`src/rtl/ssb_pkg.sv`:
```
// ssb_pkg: shared constants and types for the SSB (PSS/SSS) sequence generator.
//   - Sequence length and N_id limits, PSS/SSS cyclic-shift derivation constants
//   - m-sequence seeds and feedback taps for the three generator LFSRs
//   - Top-level state encoding
//   - BPSK bit convention (bit 1 maps to +1), shared with the receive-side SSS detector
package ssb_pkg;

    localparam int SEQ_LEN     = 127;
    localparam int N_ID_MAX    = 1007;
    localparam int N_ID_1_MAX  = 335;
    localparam int PSS_SHIFT   = 43;
    localparam int SSS_M0_STEP = 15;
    localparam int SSS_M0_N2   = 5;
    localparam int SSS_M1_MOD  = 112;

    // Seeds hold x(0) in bit 0 ... x(6) in bit 6.
    localparam logic [6:0] XP_INIT = 7'b1110110;
    localparam logic [6:0] X0_INIT = 7'b0000001;
    localparam logic [6:0] X1_INIT = 7'b0000001;

    // x(i+7) = x(i+TAP) ^ x(i)
    localparam int XP_TAP = 4;
    localparam int X0_TAP = 4;
    localparam int X1_TAP = 1;

    typedef enum logic [2:0] {
        INIT,
        IDLE,
        CALC,
        PSS,
        SSS
    } ssb_state_e;

    // A BPSK bit equal to this value is transmitted as +1.
    localparam logic BPSK_POS_BIT = 1'b1;

    // Sequence index increment with wrap 126 -> 0.
    function automatic logic [6:0] idx_inc(input logic [6:0] idx);
        return (idx == 7'(SEQ_LEN - 1)) ? 7'd0 : idx + 7'd1;
    endfunction

endpackage

```
`src/rtl/ssb_lfsr_fill.sv`:
```
// ssb_lfsr_fill: runs a 7-stage Fibonacci LFSR for SEQ_LEN cycles after reset and
// captures one output bit per cycle into a SEQ_LEN-bit array (seq_o[i] = x(i)).
// Ports:
//   clk_i    - clock
//   reset_ni - asynchronous active-low reset; reloads the seed and restarts the fill
//   seq_o    - captured sequence, valid once done_o is high
//   done_o   - high from the cycle after the last bit is captured until reset
module ssb_lfsr_fill
    import ssb_pkg::*;
#(
    parameter int         TAP      = 4,
    parameter logic [6:0] INIT_VAL = 7'b0000001
) (
    input  logic               clk_i,
    input  logic               reset_ni,
    output logic [SEQ_LEN-1:0] seq_o,
    output logic               done_o
);

    logic [6:0]         lfsr_q;
    logic [6:0]         cnt_q;
    logic               done_q;
    logic [SEQ_LEN-1:0] seq_q;

    // lfsr_q[k] holds x(i+k); the new top stage is x(i+7).
    always_ff @(posedge clk_i or negedge reset_ni) begin
        if (!reset_ni) begin
            lfsr_q <= INIT_VAL;
            cnt_q  <= '0;
            done_q <= 1'b0;
        end else if (!done_q) begin
            lfsr_q <= {lfsr_q[TAP] ^ lfsr_q[0], lfsr_q[6:1]};
            cnt_q  <= cnt_q + 7'd1;
            if (cnt_q == 7'(SEQ_LEN - 1)) begin
                done_q <= 1'b1;
            end
        end
    end

    // Shift in from the top so that after SEQ_LEN shifts x(0) lands in bit 0.
    always_ff @(posedge clk_i) begin
        if (!done_q) begin
            seq_q <= {lfsr_q[0], seq_q[SEQ_LEN-1:1]};
        end
    end

    assign seq_o  = seq_q;
    assign done_o = done_q;

endmodule

```
`src/rtl/ssb_seq_gen.sv`:
```
// ssb_seq_gen: on request streams the 127-beat PSS followed by the 127-beat SSS
// for physical cell ID N_id as BPSK complex samples {imag = 0, real = +/-AMPLITUDE}.
// Ports:
//   clk_i, reset_ni          - clock, asynchronous active-low reset
//   s_axis_N_id_*            - request stream (tready high only in IDLE)
//   m_axis_out_tdata/tvalid/tready/tlast/tuser
//                            - sample stream; tlast on beat 126, tuser 0 = PSS, 1 = SSS
//   err_o                    - one-cycle pulse when a request with N_id > 1007 is dropped
//   busy_o                   - high whenever the generator is not IDLE
module ssb_seq_gen
    import ssb_pkg::*;
#(
    parameter int OUT_DW    = 32,
    parameter int AMPLITUDE = 16384
) (
    input  logic              clk_i,
    input  logic              reset_ni,
    input  logic [9:0]        s_axis_N_id_tdata,
    input  logic              s_axis_N_id_tvalid,
    output logic              s_axis_N_id_tready,
    output logic [OUT_DW-1:0] m_axis_out_tdata,
    output logic              m_axis_out_tvalid,
    input  logic              m_axis_out_tready,
    output logic              m_axis_out_tlast,
    output logic              m_axis_out_tuser,
    output logic              err_o,
    output logic              busy_o
);

    localparam int HALF = OUT_DW / 2;
    localparam int N1_W = $clog2(N_ID_1_MAX + 1);
    localparam logic signed [HALF-1:0] AMP_POS = HALF'(AMPLITUDE);
    localparam logic signed [HALF-1:0] AMP_NEG = -AMP_POS;

    function automatic logic [OUT_DW-1:0] bpsk_sample(input logic bit_v);
        logic signed [HALF-1:0] re;
        re = (bit_v == BPSK_POS_BIT) ? AMP_POS : AMP_NEG;
        return {{HALF{1'b0}}, re};
    endfunction

    logic [SEQ_LEN-1:0] xp_seq, x0_seq, x1_seq;
    logic               xp_done, x0_done, x1_done;
    logic               fill_done;

    ssb_lfsr_fill #(.TAP(XP_TAP), .INIT_VAL(XP_INIT)) u_xp (
        .clk_i(clk_i), .reset_ni(reset_ni), .seq_o(xp_seq), .done_o(xp_done));
    ssb_lfsr_fill #(.TAP(X0_TAP), .INIT_VAL(X0_INIT)) u_x0 (
        .clk_i(clk_i), .reset_ni(reset_ni), .seq_o(x0_seq), .done_o(x0_done));
    ssb_lfsr_fill #(.TAP(X1_TAP), .INIT_VAL(X1_INIT)) u_x1 (
        .clk_i(clk_i), .reset_ni(reset_ni), .seq_o(x1_seq), .done_o(x1_done));

    assign fill_done = xp_done & x0_done & x1_done;

    ssb_state_e        state_q;
    logic              tready_q, busy_q, err_q;
    logic [9:0]        n_id_p0;
    logic [6:0]        mp_p1, m0_p1, m1_p1;
    logic [6:0]        ip_q, i0_q, i1_q;
    logic [OUT_DW-1:0] out_data_p2;
    logic              out_vld_p2, out_last_p2, out_user_p2;
    logic              out_hs;

    // Derived cyclic shifts from the captured N_id (constant-divisor logic).
    logic [N1_W-1:0] n_id1_c;
    logic [1:0]      n_id2_c;
    logic [6:0]      mp_c, m0_c, m1_c;

    always_comb begin
        n_id1_c = N1_W'(n_id_p0 / 10'd3);
        n_id2_c = 2'(n_id_p0 % 10'd3);
        mp_c    = 7'(PSS_SHIFT * int'(n_id2_c));
        m0_c    = 7'(SSS_M0_STEP * int'(n_id1_c / N1_W'(SSS_M1_MOD)) + SSS_M0_N2 * int'(n_id2_c));
        m1_c    = 7'(n_id1_c % N1_W'(SSS_M1_MOD));
    end

    assign out_hs = out_vld_p2 & m_axis_out_tready;

    // Index pointers always address the beat that will be loaded next, so the
    // pointer equals its start value again exactly while beat 126 is presented.
    always_ff @(posedge clk_i or negedge reset_ni) begin
        if (!reset_ni) begin
            state_q     <= INIT;
            tready_q    <= 1'b0;
            busy_q      <= 1'b0;
            err_q       <= 1'b0;
            n_id_p0     <= '0;
            mp_p1       <= '0;
            m0_p1       <= '0;
            m1_p1       <= '0;
            ip_q        <= '0;
            i0_q        <= '0;
            i1_q        <= '0;
            out_data_p2 <= '0;
            out_vld_p2  <= 1'b0;
            out_last_p2 <= 1'b0;
            out_user_p2 <= 1'b0;
        end else begin
            err_q <= 1'b0;
            unique case (state_q)
                INIT: begin
                    if (fill_done) begin
                        state_q  <= IDLE;
                        tready_q <= 1'b1;
                        busy_q   <= 1'b0;
                    end else begin
                        busy_q <= 1'b1;
                    end
                end
                // p0: request capture
                IDLE: begin
                    if (s_axis_N_id_tvalid && tready_q) begin
                        if (s_axis_N_id_tdata > 10'(N_ID_MAX)) begin
                            err_q <= 1'b1;
                        end else begin
                            n_id_p0  <= s_axis_N_id_tdata;
                            state_q  <= CALC;
                            tready_q <= 1'b0;
                            busy_q   <= 1'b1;
                        end
                    end
                end
                // p1: derived shifts registered, PSS beat 0 loaded
                CALC: begin
                    mp_p1       <= mp_c;
                    m0_p1       <= m0_c;
                    m1_p1       <= m1_c;
                    ip_q        <= idx_inc(mp_c);
                    out_data_p2 <= bpsk_sample(~xp_seq[mp_c]);
                    out_vld_p2  <= 1'b1;
                    out_last_p2 <= 1'b0;
                    out_user_p2 <= 1'b0;
                    state_q     <= PSS;
                end
                // p2: output register advances one beat per handshake
                PSS: begin
                    if (out_hs) begin
                        if (ip_q == mp_p1) begin
                            out_data_p2 <= bpsk_sample(~(x0_seq[m0_p1] ^ x1_seq[m1_p1]));
                            out_last_p2 <= 1'b0;
                            out_user_p2 <= 1'b1;
                            i0_q        <= idx_inc(m0_p1);
                            i1_q        <= idx_inc(m1_p1);
                            state_q     <= SSS;
                        end else begin
                            out_data_p2 <= bpsk_sample(~xp_seq[ip_q]);
                            out_last_p2 <= (idx_inc(ip_q) == mp_p1);
                            ip_q        <= idx_inc(ip_q);
                        end
                    end
                end
                SSS: begin
                    if (out_hs) begin
                        if (i0_q == m0_p1) begin
                            out_data_p2 <= '0;
                            out_vld_p2  <= 1'b0;
                            out_last_p2 <= 1'b0;
                            out_user_p2 <= 1'b0;
                            state_q     <= IDLE;
                            tready_q    <= 1'b1;
                            busy_q      <= 1'b0;
                        end else begin
                            out_data_p2 <= bpsk_sample(~(x0_seq[i0_q] ^ x1_seq[i1_q]));
                            out_last_p2 <= (idx_inc(i0_q) == m0_p1);
                            i0_q        <= idx_inc(i0_q);
                            i1_q        <= idx_inc(i1_q);
                        end
                    end
                end
                default: state_q <= INIT;
            endcase
        end
    end

    assign s_axis_N_id_tready = tready_q;
    assign m_axis_out_tdata   = out_data_p2;
    assign m_axis_out_tvalid  = out_vld_p2;
    assign m_axis_out_tlast   = out_last_p2;
    assign m_axis_out_tuser   = out_user_p2;
    assign err_o              = err_q;
    assign busy_o             = busy_q;

endmodule

```
`config.mk`:
```
export PLATFORM = asap7
export DESIGN_NAME = ssb_seq_gen
export DESIGN_NICKNAME = d
export VERILOG_FILES = /design/src/rtl/ssb_pkg.sv /design/src/rtl/ssb_lfsr_fill.sv /design/src/rtl/ssb_seq_gen.sv
export SDC_FILE = /design/constraint.sdc
export NUM_CORES = 1
export LEC_CHECK = 0
export BUFFER_PORTS_ARGS = -buffer_cell BUFx2_ASAP7_75t_R
export CAP_MARGIN = 20
export CORE_UTILIZATION = 47
export CORNER = BC
export CTS_CLUSTER_SIZE = 12
export DETAILED_ROUTE_END_ITERATION = 16
export PLACE_DENSITY = 0.69
export SLEW_MARGIN = 20
export SYNTH_ARGS = -nofsm -noshare
export SYNTH_HDL_FRONTEND = slang
export SYNTH_SLANG_ARGS = --single-unit
```
`constraint.sdc`:
```
# times in ps, capacitances in fF
create_clock -name clk_i -period 290 [get_ports clk_i]
set_input_delay 0 -clock clk_i [delete_from_list [all_inputs] [get_ports clk_i]]
set_output_delay 0 -clock clk_i [all_outputs]
set_load 5 [all_outputs]
```
==> impl_metrics.yaml, run 1 <==
global_route:
  grt_max_degree: 165
  grt_usage_pct: 9.96
  grt_pass1_wl_mm: 13.0
  grt-ovfl-total: 0
  grt_pass1_vias: 26300
placed_design:
  dp_slack_ps: -25.5
  port_buffers: 21
  dpl.hpwl_mm: 5.53
  finalWeightedCongestion: 0.609
  dpl.cell_count: 3582
pwr:
  intPower_mw: 7.72
  share_seq_of_total_power_pct: 21.6
  swShare_pct: 37.2
  p_clk_share_pct: 20.6
  ir_drop_mv: 11.6
  comb_power_share_pct: 57.8
  power-per-cell-area_mw_per_mm2: 28000
  leakagePower_nw: 301
  switching_power_mw: 4.57
worst_setup_path:
  setup.worst_path.class: "reg2reg"
  worstSetupStartpointType: "register"
  rr_endpoint: "ip_q[5]"
  r2r_cells: 12
  r2r_slack_ps: -28
  reg2reg_from: "n_id_p0[5]"
  crit_required_ps: 346
  critPathMaxFanout: 10
  crit_arrival_ps: 374
  end_kind: "register"
clocking:
  cts_buffers: 46
  cts_root_buf: "BUFx8"
  insertion_delay_ps: 77
  clkTransAtPathRegs_ps: 11
  clk_path_buf_depth: 3
  tritoncts: "built"
  cts.sinks: 484
  h-tree-depth: 2
floorplan:
  fp.dieH_um: 31.1
  die_area_um2: 967
  core-area_um2: 839
  die_w_um: 31.1
  initial_utilization_pct: 47.4
  num_rows: 107
  io_pins: 52
route:
  dr.pass1.iters: 4
  wl_m2_mm: 3.15
  viasPerCell: 7.69
  route.m3.wl_mm: 4.11
  final_antenna_net_count: 0
  drcViolationCount: 0
  m4_length_um: 649
  routedWlPerCell_um: 2.18
  totalWireLength_mm: 8.16
  vias: 28800
  drt_iter0_markers: 675
final_layout:
  area_delta_synth_final_pct: 10.5
  num-nets-final: 3465
  final_common_cell: "NAND2x1"
  drive_gt1_share_pct: 37.9
  final_cell_mix: "NAND2x1, OA21x2, DFFHQNx1"
  layout.cells.non_filler: 3741
  diodes: 0
logic_synthesis:
  synth_comb_area_leader: "compound AO/OA/AOI/OAI gates"
  syn-cell-area_um2: 398
  synth_compound_area_share_pct: 27.6
  synth-seq-area-share_pct: 37.7
  yosys_register_bits: 484
  yosys.area_share.xor_xnor_pct: 1.82
  synth_fa_ha_area_share_pct: 0.0330
  yosysWarnings: 1
  syn_area_per_cell_um2: 0.124
  synth-simple-area-share_pct: 24.1
  syn_inst: 3218
  ys_types: 50
sta:
  final-hold-violation-count: 0
  slew_violations: 0
  totalNegativeSetupSlack_ps: -343
  final.setup_skew_ps: 9.51
  period_needed_ps: 318
  setup_viol: 17
  slew_headroom_pct: 19.8
  rsz0062_at_grt: "yes"
  max_freq_mhz: 3150
  hold_ws_ps: 6.81
  post-route-period-util_pct: 110
  tightest_slew_ps: 257
  final.setup.worst_slack_ps: -27.9
min_path:
  hp-class: "in2async"
flow_run:
  max-cap-violations: 0
status:
  outcome: "finished with violations"
  violations: "setup timing"
-- routing by layer --
metal  track usage (%)  up-vias  part of all wire [%]
M1                   -    11200                     -
M2                23.5    15900                    39
M3                21.0     1488                    50
M4                1.45      190                   8.0
M5                2.31        0                   3.0
M6                   0        0                     0
M7                   0        -                     0
-- cells in the mapped netlist, drive strengths merged --
library cell / instances / area share (%)
TIELO: 1 / 0.011
AO22: 24 / 0.80
OA211: 247 / 7.2
AND4: 19 / 0.49
AOI21: 31 / 0.91
DFFASRHQN: 103 / 9.8
AND5: 1 / 0.029
NAND2: 641 / 14
AO32: 13 / 0.38
AO31: 4 / 0.23
AND2: 112 / 2.5
NOR3: 1 / 0.040
AO21: 179 / 3.9
INV: 316 / 3.5
AND3: 66 / 1.5
OAI22: 3 / 0.11
AO33: 5 / 0.18
TIEHI: 1 / 0.011
NOR2: 38 / 0.84
AO221: 25 / 0.92
OR4: 28 / 0.72
OAI21: 20 / 0.59
AO222: 2 / 0.088
DFFHQN: 381 / 28
OA21: 450 / 12
NAND3: 2 / 0.081
BUF: 270 / 5.1
OA31: 6 / 0.33
XNOR2: 26 / 1.1
XOR2: 19 / 0.77
OA222: 1 / 0.044
AOI22: 6 / 0.22
OR2: 27 / 0.59
OA22: 2 / 0.073
OR3: 137 / 3.0
OR5: 9 / 0.26
MAJ: 1 / 0.033
OA33: 1 / 0.037
-- power groups by stage --
stage	combinational [mW]	sequential [mW]	clock (mW)
5_1_grt	7.35	2.67	2.65
2_1_floorplan	5.70	2.60	0
3_5_place_dp	6.86	2.70	0
4_1_cts	7.03	2.66	2.57
6_report	7.10	2.66	2.53
3_3_place_gp	6.81	2.70	0
-- per-stage QoR --
| stage | utilization (%) | power [mW] | area (um^2) |
|---|---|---|---|
| 2_1_floorplan | - | 8.30 | 404 |
| 3_3_place_gp | 49.5 | 9.51 | 415 |
| 3_5_place_dp | 49.5 | 9.56 | 415 |
| 4_1_cts | 52.3 | 12.3 | 439 |
| 5_1_grt | 52.4 | 12.7 | 439 |
| 6_report | 52.4 | 12.3 | 439 |
-- flip-flops by register name (all words and copies together), names as in the netlist, 10 cells and up --
register and cells:
n_id_p0 10, u_xp.seq_o 127, u_x1.seq_o 127, u_x0.seq_o 127
-- worst max-delay path, stage by stage (launching register included) --
cell and delay [ps]:
DFFASRHQNx1 43, BUFx6f 19, XOR2x2 22, OR2x2 16, OA211x2 25, OA21x2 24, AO21x1 17, OA211x2 33
BUFx6f 16, AOI21x1 17, AOI21x1 24, OA211x2 28, AOI21x1 9
-- how the worst max path moves through the flow --
stage / slack (ps) / end / startpoint / depth (start not counted)
CTS: -27 / m0_p1[1] / n_id_p0[5] / 12
global route: -38 / m0_p1[1] / n_id_p0[5] / 12
floorplan: -19 / m0_p1[2] / n_id_p0[6] / 14
global placement: -20 / m0_p1[4] / n_id_p0[5] / 11
detailed placement: -25 / m0_p1[4] / n_id_p0[5] / 11
finish: -28 / ip_q[5] / n_id_p0[5] / 12
-- timing repair --
action	4_1_cts	5_1_grt
gates cloned	1	0
setup buffers	9	1
resized for setup	11	5
hold buffers	78	0
hold endpoints to repair	109	0
pin swaps	4	8
setup endpoints to repair	27	26
-- cell type report --
type | count | area, um^2
fill | 4159 | 400
multi-input combinational | 2147 | 214
sequential | 484 | 150
timing repair buffer | 323 | 31.0
clock buffer | 66 | 15.5
inverter | 316 | 14.1
tap | 268 | 7.81
tie | 133 | 5.82
clock inverter | 4 | 1.63
-- cells by family (layout without fill, tap and decap cells) --
| kind of cell | Yosys count | after routing |
|---|---|---|
| compound gates | 1019 | 1020 |
| xor+xnor | 45 | 45 |
| fa+ha+maj | 1 | 1 |
| buf+inv | 586 | 709 |
| flops | 484 | 484 |
| other cells | 2 | 133 |
| simple gates | 1081 | 1081 |
Power figures use the tool's default switching activity.
==> run 2: changes to the inputs <==
--- a/config.mk
+++ b/config.mk
@@ -5,6 +5,7 @@
 export SDC_FILE = /design/constraint.sdc
 export NUM_CORES = 1
 export LEC_CHECK = 0
+export ABC_AREA = 1
 export BUFFER_PORTS_ARGS = -buffer_cell BUFx2_ASAP7_75t_R
 export CAP_MARGIN = 20
 export CORE_UTILIZATION = 47
==> run 2 against run 1 <==
Net effect: the flow still finishes with violations (setup timing); synthesized cell count down 4.5%; maximum frequency is 21% lower; final cell count decreased by 2.4%; power fell by 61%; largest cell class unchanged; largest power group is now the clock network.
==> impl_metrics.yaml, run 2 <==
status:
  outcome: "finished with violations"
  violations: "setup timing"
worst_setup_path:
  end_kind: "register"
  crit_chain: "BUFx3, OAI21x1, NAND2x2, BUFx3, AOI21x1, OAI21x1, XNOR2x1, NOR2x2, INVx2, NAND3x2, OAI21x1, NOR2x2, INVx3, NAND3x2, OAI21x1, BUFx3, NOR3x1, OAI21x1, BUFx6f, OR2x2, NAND2x1, OAI21x1, OAI21x1"
  critPathMaxFanout: 5
  cpMostUsedCell: "OAI21x1"
  setup.worst_path.class: "reg2reg"
  critPathBufInv: 6
  worstSetupStartpointType: "register"
  critPathTopFamily: "compound AO/OA/AOI/OAI gates"
  cpMaxStageDelayCell: "DFFASRHQNx1"
  crit_required_ps: 348
  crit_arrival_ps: 459
  r2r_cells: 23
  cp.depth: 23
  max_stage_delay_ps: 45
pwr:
  leakagePower_nw: 299
  p_clk_share_pct: 52.9
  swShare_pct: 22.3
  comb_power_share_pct: 1.2
  power-per-cell-area_mw_per_mm2: 11300
  share_seq_of_total_power_pct: 45.9
  ir_drop_mv: 6.94
  switching_power_mw: 1.07
  intPower_mw: 3.72
route:
  final_antenna_net_count: 0
  viasPerCell: 7.54
  drcViolationCount: 0
  dr.pass1.iters: 4
  totalWireLength_mm: 8.02
  routedWlPerCell_um: 2.19
  drt_iter0_markers: 715
  vias: 27500
logic_synthesis:
  yosysWarnings: 1
  synthTopCellsByArea: "DFFHQNx1, AO21x1, NOR2x1"
  syn_area_per_cell_um2: 0.123
  synth_most_common_cell: "AO21x1"
  synth-seq-area-share_pct: 39.8
  syn_inst: 3073
  synthArstFlopShare_pct: 21.3
  synth_top_area_share_pct: 29.5
  syn-cell-area_um2: 377
  yosysTopAreaCell: "DFFHQNx1"
  synth-main-ff-cell: "DFFHQNx1"
  synth_common_cells: "AO21x1, NOR2x1, INVx1"
  yosys_register_bits: 484
  ys_types: 42
floorplan:
  die_area_um2: 920
  core-area_um2: 795
  io_pins: 52
  die_w_um: 30.3
  fp.dieH_um: 30.3
  num_rows: 104
  initial_utilization_pct: 47.5
sta:
  rsz0062_at_grt: "yes"
  slew_headroom_pct: 40.8
  hold_ws_ps: 7.09
  max_freq_mhz: 2490
  tightest_slew_ps: 189
  setup_viol: 23
  totalNegativeSetupSlack_ps: -1923
  slew_violations: 0
  post-route-period-util_pct: 138
  final.setup_skew_ps: 9.71
  final-hold-violation-count: 0
  final.setup.worst_slack_ps: -111
  period_needed_ps: 401
final_layout:
  diodes: 0
  final_common_cell: "AO21x1"
  num-nets-final: 3384
  final_cell_mix: "AO21x1, NOR2x1, INVx1"
  layout.cells.non_filler: 3653
  area_delta_synth_final_pct: 12.5
  fillers: 3924
  drive_gt1_share_pct: 21.8
clocking:
  cts_buffers: 46
  h-tree-depth: 2
  cts.sinks: 484
  tritoncts: "built"
  clk_path_buf_depth: 3
  clkTransAtPathRegs_ps: 10
  cts_root_buf: "BUFx8"
  insertion_delay_ps: 76
flow_run:
  max-cap-violations: 0
global_route:
  grt_pass1_wl_mm: 12.7
  grt_pass1_vias: 25100
  grt_max_degree: 80
  grt-ovfl-total: 0
  grt_usage_pct: 10.3
min_path:
  whs_path_depth: 8
  hp-class: "in2reg"
placed_design:
  dpl.hpwl_mm: 5.53
  port_buffers: 21
  dpl.cell_count: 3480
  finalWeightedCongestion: 0.567
[run 2: changes by cell type after synthesis, sizes merged, moves of 133 or more]
cell   previous run  this run
NOR2             38       463
OA211           247        41
NAND2           641        92
OA21            450       147
OR3             137         4
AO21            179       712
[run 2: power by group through the flow]
stage          combinational [mW]  sequential, mW  clock [mW]
5_1_grt                    0.0627            2.19        2.63
4_1_cts                    0.0582            2.20        2.56
2_1_floorplan              0.0374            2.25           0
6_report                   0.0592            2.20        2.53
3_3_place_gp               0.0452            2.25           0
3_5_place_dp               0.0454            2.25           0
[run 2: worst min-delay path, cell delays in order]
cell	delay [ps]
BUFx2	10
BUFx2	12
BUFx2	12
BUFx2	12
AND3x1	10
BUFx2	12
AO21x1	12
BUFx2	12
[run 2: final timing paths]
check,start,endpoint,slack (ps)
min,s_axis_N_id_tdata[1],n_id_p0[1],7
min in group asynchronous,reset_ni,u_x0.lfsr_q[4],13
max,n_id_p0[7],m0_p1[4],-111
max in group asynchronous,reset_ni,u_x1.lfsr_q[0],208
min reg2reg,u_x1.seq_o[0],u_x1.seq_o[0],38
max reg2reg,n_id_p0[7],m0_p1[4],-111
[run 2: timing repair]
item,CTS,global route
setup buffers,19,17
pin swaps,37,31
endpoints found under the hold margin,128,0
hold buffers,68,0
resized for setup,23,19
setup endpoints to repair,31,33
[run 2: kinds of logic after synthesis]
logic type	share of synthesized area, %
xor gates and xnor gates	1.83
DFF	39.8
other	0.0232
and+or+nand+nor	16.9
buffers and inverters	9.60
AOI/OAI and AO/OA	31.8
[run 2: area by class of cell]
class	count	area, um^2	share of cell area (%)
inverters	434	19.6	4.61
repair buffers	349	32.6	7.67
clock inverters	3	0.904	0.213
clock buffers	67	15.8	3.73
multi-input cells	1922	192	45.2
flip-flops and latches	484	150	35.4
well taps	261	7.61	1.79
tie cells	133	5.82	1.37
[run 2: stage by stage]
| stage | util (%) | worst slack [ps] | cell area, um^2 | power (mW) |
|---|---|---|---|---|
| 2_1_floorplan | - | -118 | 383 | 2.29 |
| 4_1_cts | 53.1 | -108 | 422 | 4.81 |
| 5_1_grt | 53.4 | -126 | 424 | 4.89 |
| 3_5_place_dp | 50.0 | -112 | 398 | 2.29 |
| 3_3_place_gp | 50.0 | -101 | 398 | 2.29 |
| 6_report | 53.4 | -111 | 424 | 4.78 |
[run 2: metal layers]
layer	vias up	wire, um	share of wire, %	GRT usage [%]
M1	10700	-	-	-
M2	15100	3060	38	24.9
M3	1564	4020	50	21.6
M4	162	781	9.7	1.84
M5	0	155	1.9	1.53
M6	0	0	0	0
M7	-	0	0	0
==> run 3: changes to the inputs <==
--- a/config.mk
+++ b/config.mk
@@ -16,4 +16,6 @@
 export SLEW_MARGIN = 20
 export SYNTH_ARGS = -nofsm -noshare
 export SYNTH_HDL_FRONTEND = slang
+export SYNTH_HIERARCHICAL = 1
+export SYNTH_MINIMUM_KEEP_SIZE = 0
 export SYNTH_SLANG_ARGS = --single-unit
==> run 3 against run 2 <==
Net effect: the flow finishes with violations (slew limit, setup timing); area after synthesis grew 2.4%; power grew 6.1%; combinational power grew to 3.6 times the previous value; final area is essentially flat; non-clock buffer count shrank 50; register-to-register slack lost 17 ps; synthesized cell count grew 2.0%.
==> impl_metrics.yaml, run 3 <==
sta:
  period_needed_ps: 418
  final-hold-violation-count: 0
  final.setup.worst_slack_ps: -128
  post-route-period-util_pct: 144
  tightest_slew_ps: 420
  max_freq_mhz: 2390
  totalNegativeSetupSlack_ps: -2401
  rsz0062_at_grt: "yes"
  setup_viol: 23
  final.setup_skew_ps: 8.54
  slew_headroom_pct: -31.2
  slew_violations: 153
worst_setup_path:
  setup.worst_path.class: "reg2reg"
  crit_required_ps: 347
  worstSetupStartpointType: "register"
  end_kind: "register"
  crit_arrival_ps: 475
  critPathMaxFanout: 7
  crit_chain: "BUFx3, AOI21x1, NOR2x1, INVx2, AOI21x1, NOR2x2, NAND2x2, INVx2, NOR2x2, OAI21x1, NAND3x1, BUFx3, NAND3x1, OAI21x1, NAND2x2, BUFx6f, OAI21x1, NAND3x2, NAND2x2, OA21x2, BUFx6f, AOI22x1"
  max_stage_delay_ps: 56
  cpMaxStageDelayCell: "DFFASRHQNx1"
global_route:
  grt_usage_pct: 9.98
  grt_max_degree: 254
  grt_pass1_vias: 25200
  grt-ovfl-total: 0
  grt_pass1_wl_mm: 12.5
logic_synthesis:
  yosysTopAreaCell: "DFFHQNx1"
  ys_types: 46
  synth-main-ff-cell: "DFFHQNx1"
  synthTopCellsByArea: "DFFHQNx1, AO21x1, NOR2x1"
  synth-seq-area-share_pct: 38.9
  syn_area_per_cell_um2: 0.123
  synth_most_common_cell: "AO21x1"
  synth_top_area_share_pct: 28.8
  yosysWarnings: 35
  synthArstFlopShare_pct: 21.3
  syn-cell-area_um2: 386
  syn_inst: 3133
  yosys_register_bits: 484
  synth_common_cells: "AO21x1, INVx1, NOR2x1"
final_layout:
  layout.cells.non_filler: 3662
  fillers: 3975
  diodes: 0
  area_delta_synth_final_pct: 9.82
  num-nets-final: 3392
  design_area_um2: 424
  final_common_cell: "AO21x1"
  drive_gt1_share_pct: 25.7
  final_cell_mix: "AO21x1, INVx1, NOR2x1"
placed_design:
  dp_slack_ps: -130
  dpl.hpwl_mm: 5.31
  finalWeightedCongestion: 0.582
  dpl.cell_count: 3500
  port_buffers: 21
  place_area_um2: 399
clocking:
  cts_root_buf: "BUFx8"
  cts_buffers: 46
  cts.sinks: 484
  tritoncts: "built"
  clkTransAtPathRegs_ps: 11
  insertion_delay_ps: 78
  clk_path_buf_depth: 3
  h-tree-depth: 2
route:
  drcViolationCount: 0
  viasPerCell: 7.42
  final_antenna_net_count: 0
  vias: 27200
  drt_iter0_markers: 823
  routedWlPerCell_um: 2.16
  dr.pass1.iters: 5
  totalWireLength_mm: 7.90
floorplan:
  die_area_um2: 941
  die_w_um: 30.7
  fp.dieH_um: 30.7
  initial_utilization_pct: 47.6
  core-area_um2: 811
  num_rows: 105
  io_pins: 52
flow_run:
  max-cap-violations: 0
pwr:
  leakagePower_nw: 286
  power-per-cell-area_mw_per_mm2: 12000
  ir_drop_mv: 6.27
status:
  violations: "slew limit, setup timing"
  outcome: "finished with violations"
min_path:
  hp-class: "in2reg"
## run 3: cell count changes after synthesis, moves of 28 or more
| cell | change |
|---|---|
| OA21x2 | +202 |
| AO21x1 | -201 |
| INVx1 | +76 |
| BUFx2 | -49 |
| BUFx6f | +43 |
| AO221x1 | +40 |
| AND3x1 | -31 |
| NAND2x1 | -30 |
| OA211x2 | -28 |
## run 3: critical path, delay by kind of cell (launching register included)
family                 cells  cell delay, ps
and+or+nand+nor            9             136
AOI/OAI and AO/OA          7             106
buffers and inverters      6              92
DFF                        1              56
## run 3: cells by family after synthesis
kind of cell | after synthesis | synth area share (%)
xor+xnor | 33 | 1.40
flops | 484 | 38.9
simple gates | 684 | 16.3
buf+inv | 748 | 11.3
fa+ha+maj | 1 | 0.0528
other cells | 5 | 0.0566
compound gates | 1178 | 32.0
## run 3: path summary, 6_finish.rpt
| check | startpoint | endpoint | slack (ps) | cells after the start |
|---|---|---|---|---|
| min reg2reg | u_xp/cnt_q[5] | u_xp/cnt_q[5] | 39 | 1 |
| min | s_axis_N_id_tvalid | busy_o | 8 | 7 |
| max | n_id_p0[9] | ip_q[5] | -128 | 22 |
| max reg2reg | n_id_p0[9] | ip_q[5] | -128 | 22 |
| max in group asynchronous | reset_ni | u_x0/lfsr_q[0] | 223 | 8 |
| min in group asynchronous | reset_ni | i1_q[6] | 12 | 8 |
## run 3: metal layers
metal	track usage (%)	vias up	wire (um)
M1	-	10600	-
M3	21.6	1555	4040
M6	0	0	0
M7	0	-	0
M5	2.12	0	224
M4	1.65	177	723
M2	22.9	14800	2920
## run 3: repair_timing
action / in CTS / in global routing
pin swaps: 36 / 39
cloned: 1 / 0
hold buffers: 69 / 0
setup buffers: 9 / 14
endpoints found under the hold margin: 129 / 0
gates resized for setup: 9 / 6
setup endpoints to repair: 24 / 27
## run 3: layout make-up
type | count | area, um^2 | area share, %
timing repair buffer | 299 | 27.4 | 6.46
tie | 133 | 5.82 | 1.37
multi-input combinational | 1896 | 193 | 45.5
clock buffer | 66 | 15.5 | 3.65
inverter | 517 | 23.0 | 5.42
clock inverter | 4 | 1.46 | 0.344
tap | 263 | 7.67 | 1.81
sequential | 484 | 150 | 35.4
## run 3: power by group
part	switching [mW]	total (mW)	internal, mW
Sequential	0.00328	2.32	2.32
Clock	1.04	2.54	1.50
Combinational	0.119	0.212	0.0935
Total	1.17	5.08	3.91
## run 3: stage by stage
| step | hold slack [ps] | util, % | power (mW) |
|---|---|---|---|
| finish | 8.02 | 52.3 | 5.08 |
| floorplan | -25.8 | - | 2.54 |
| global placement | 13.8 | 49.2 | 2.58 |
| global route | 5.74 | 52.3 | 5.19 |
| CTS | 0.260 | 52.1 | 5.09 |
| detailed placement | 14.3 | 49.2 | 2.58 |
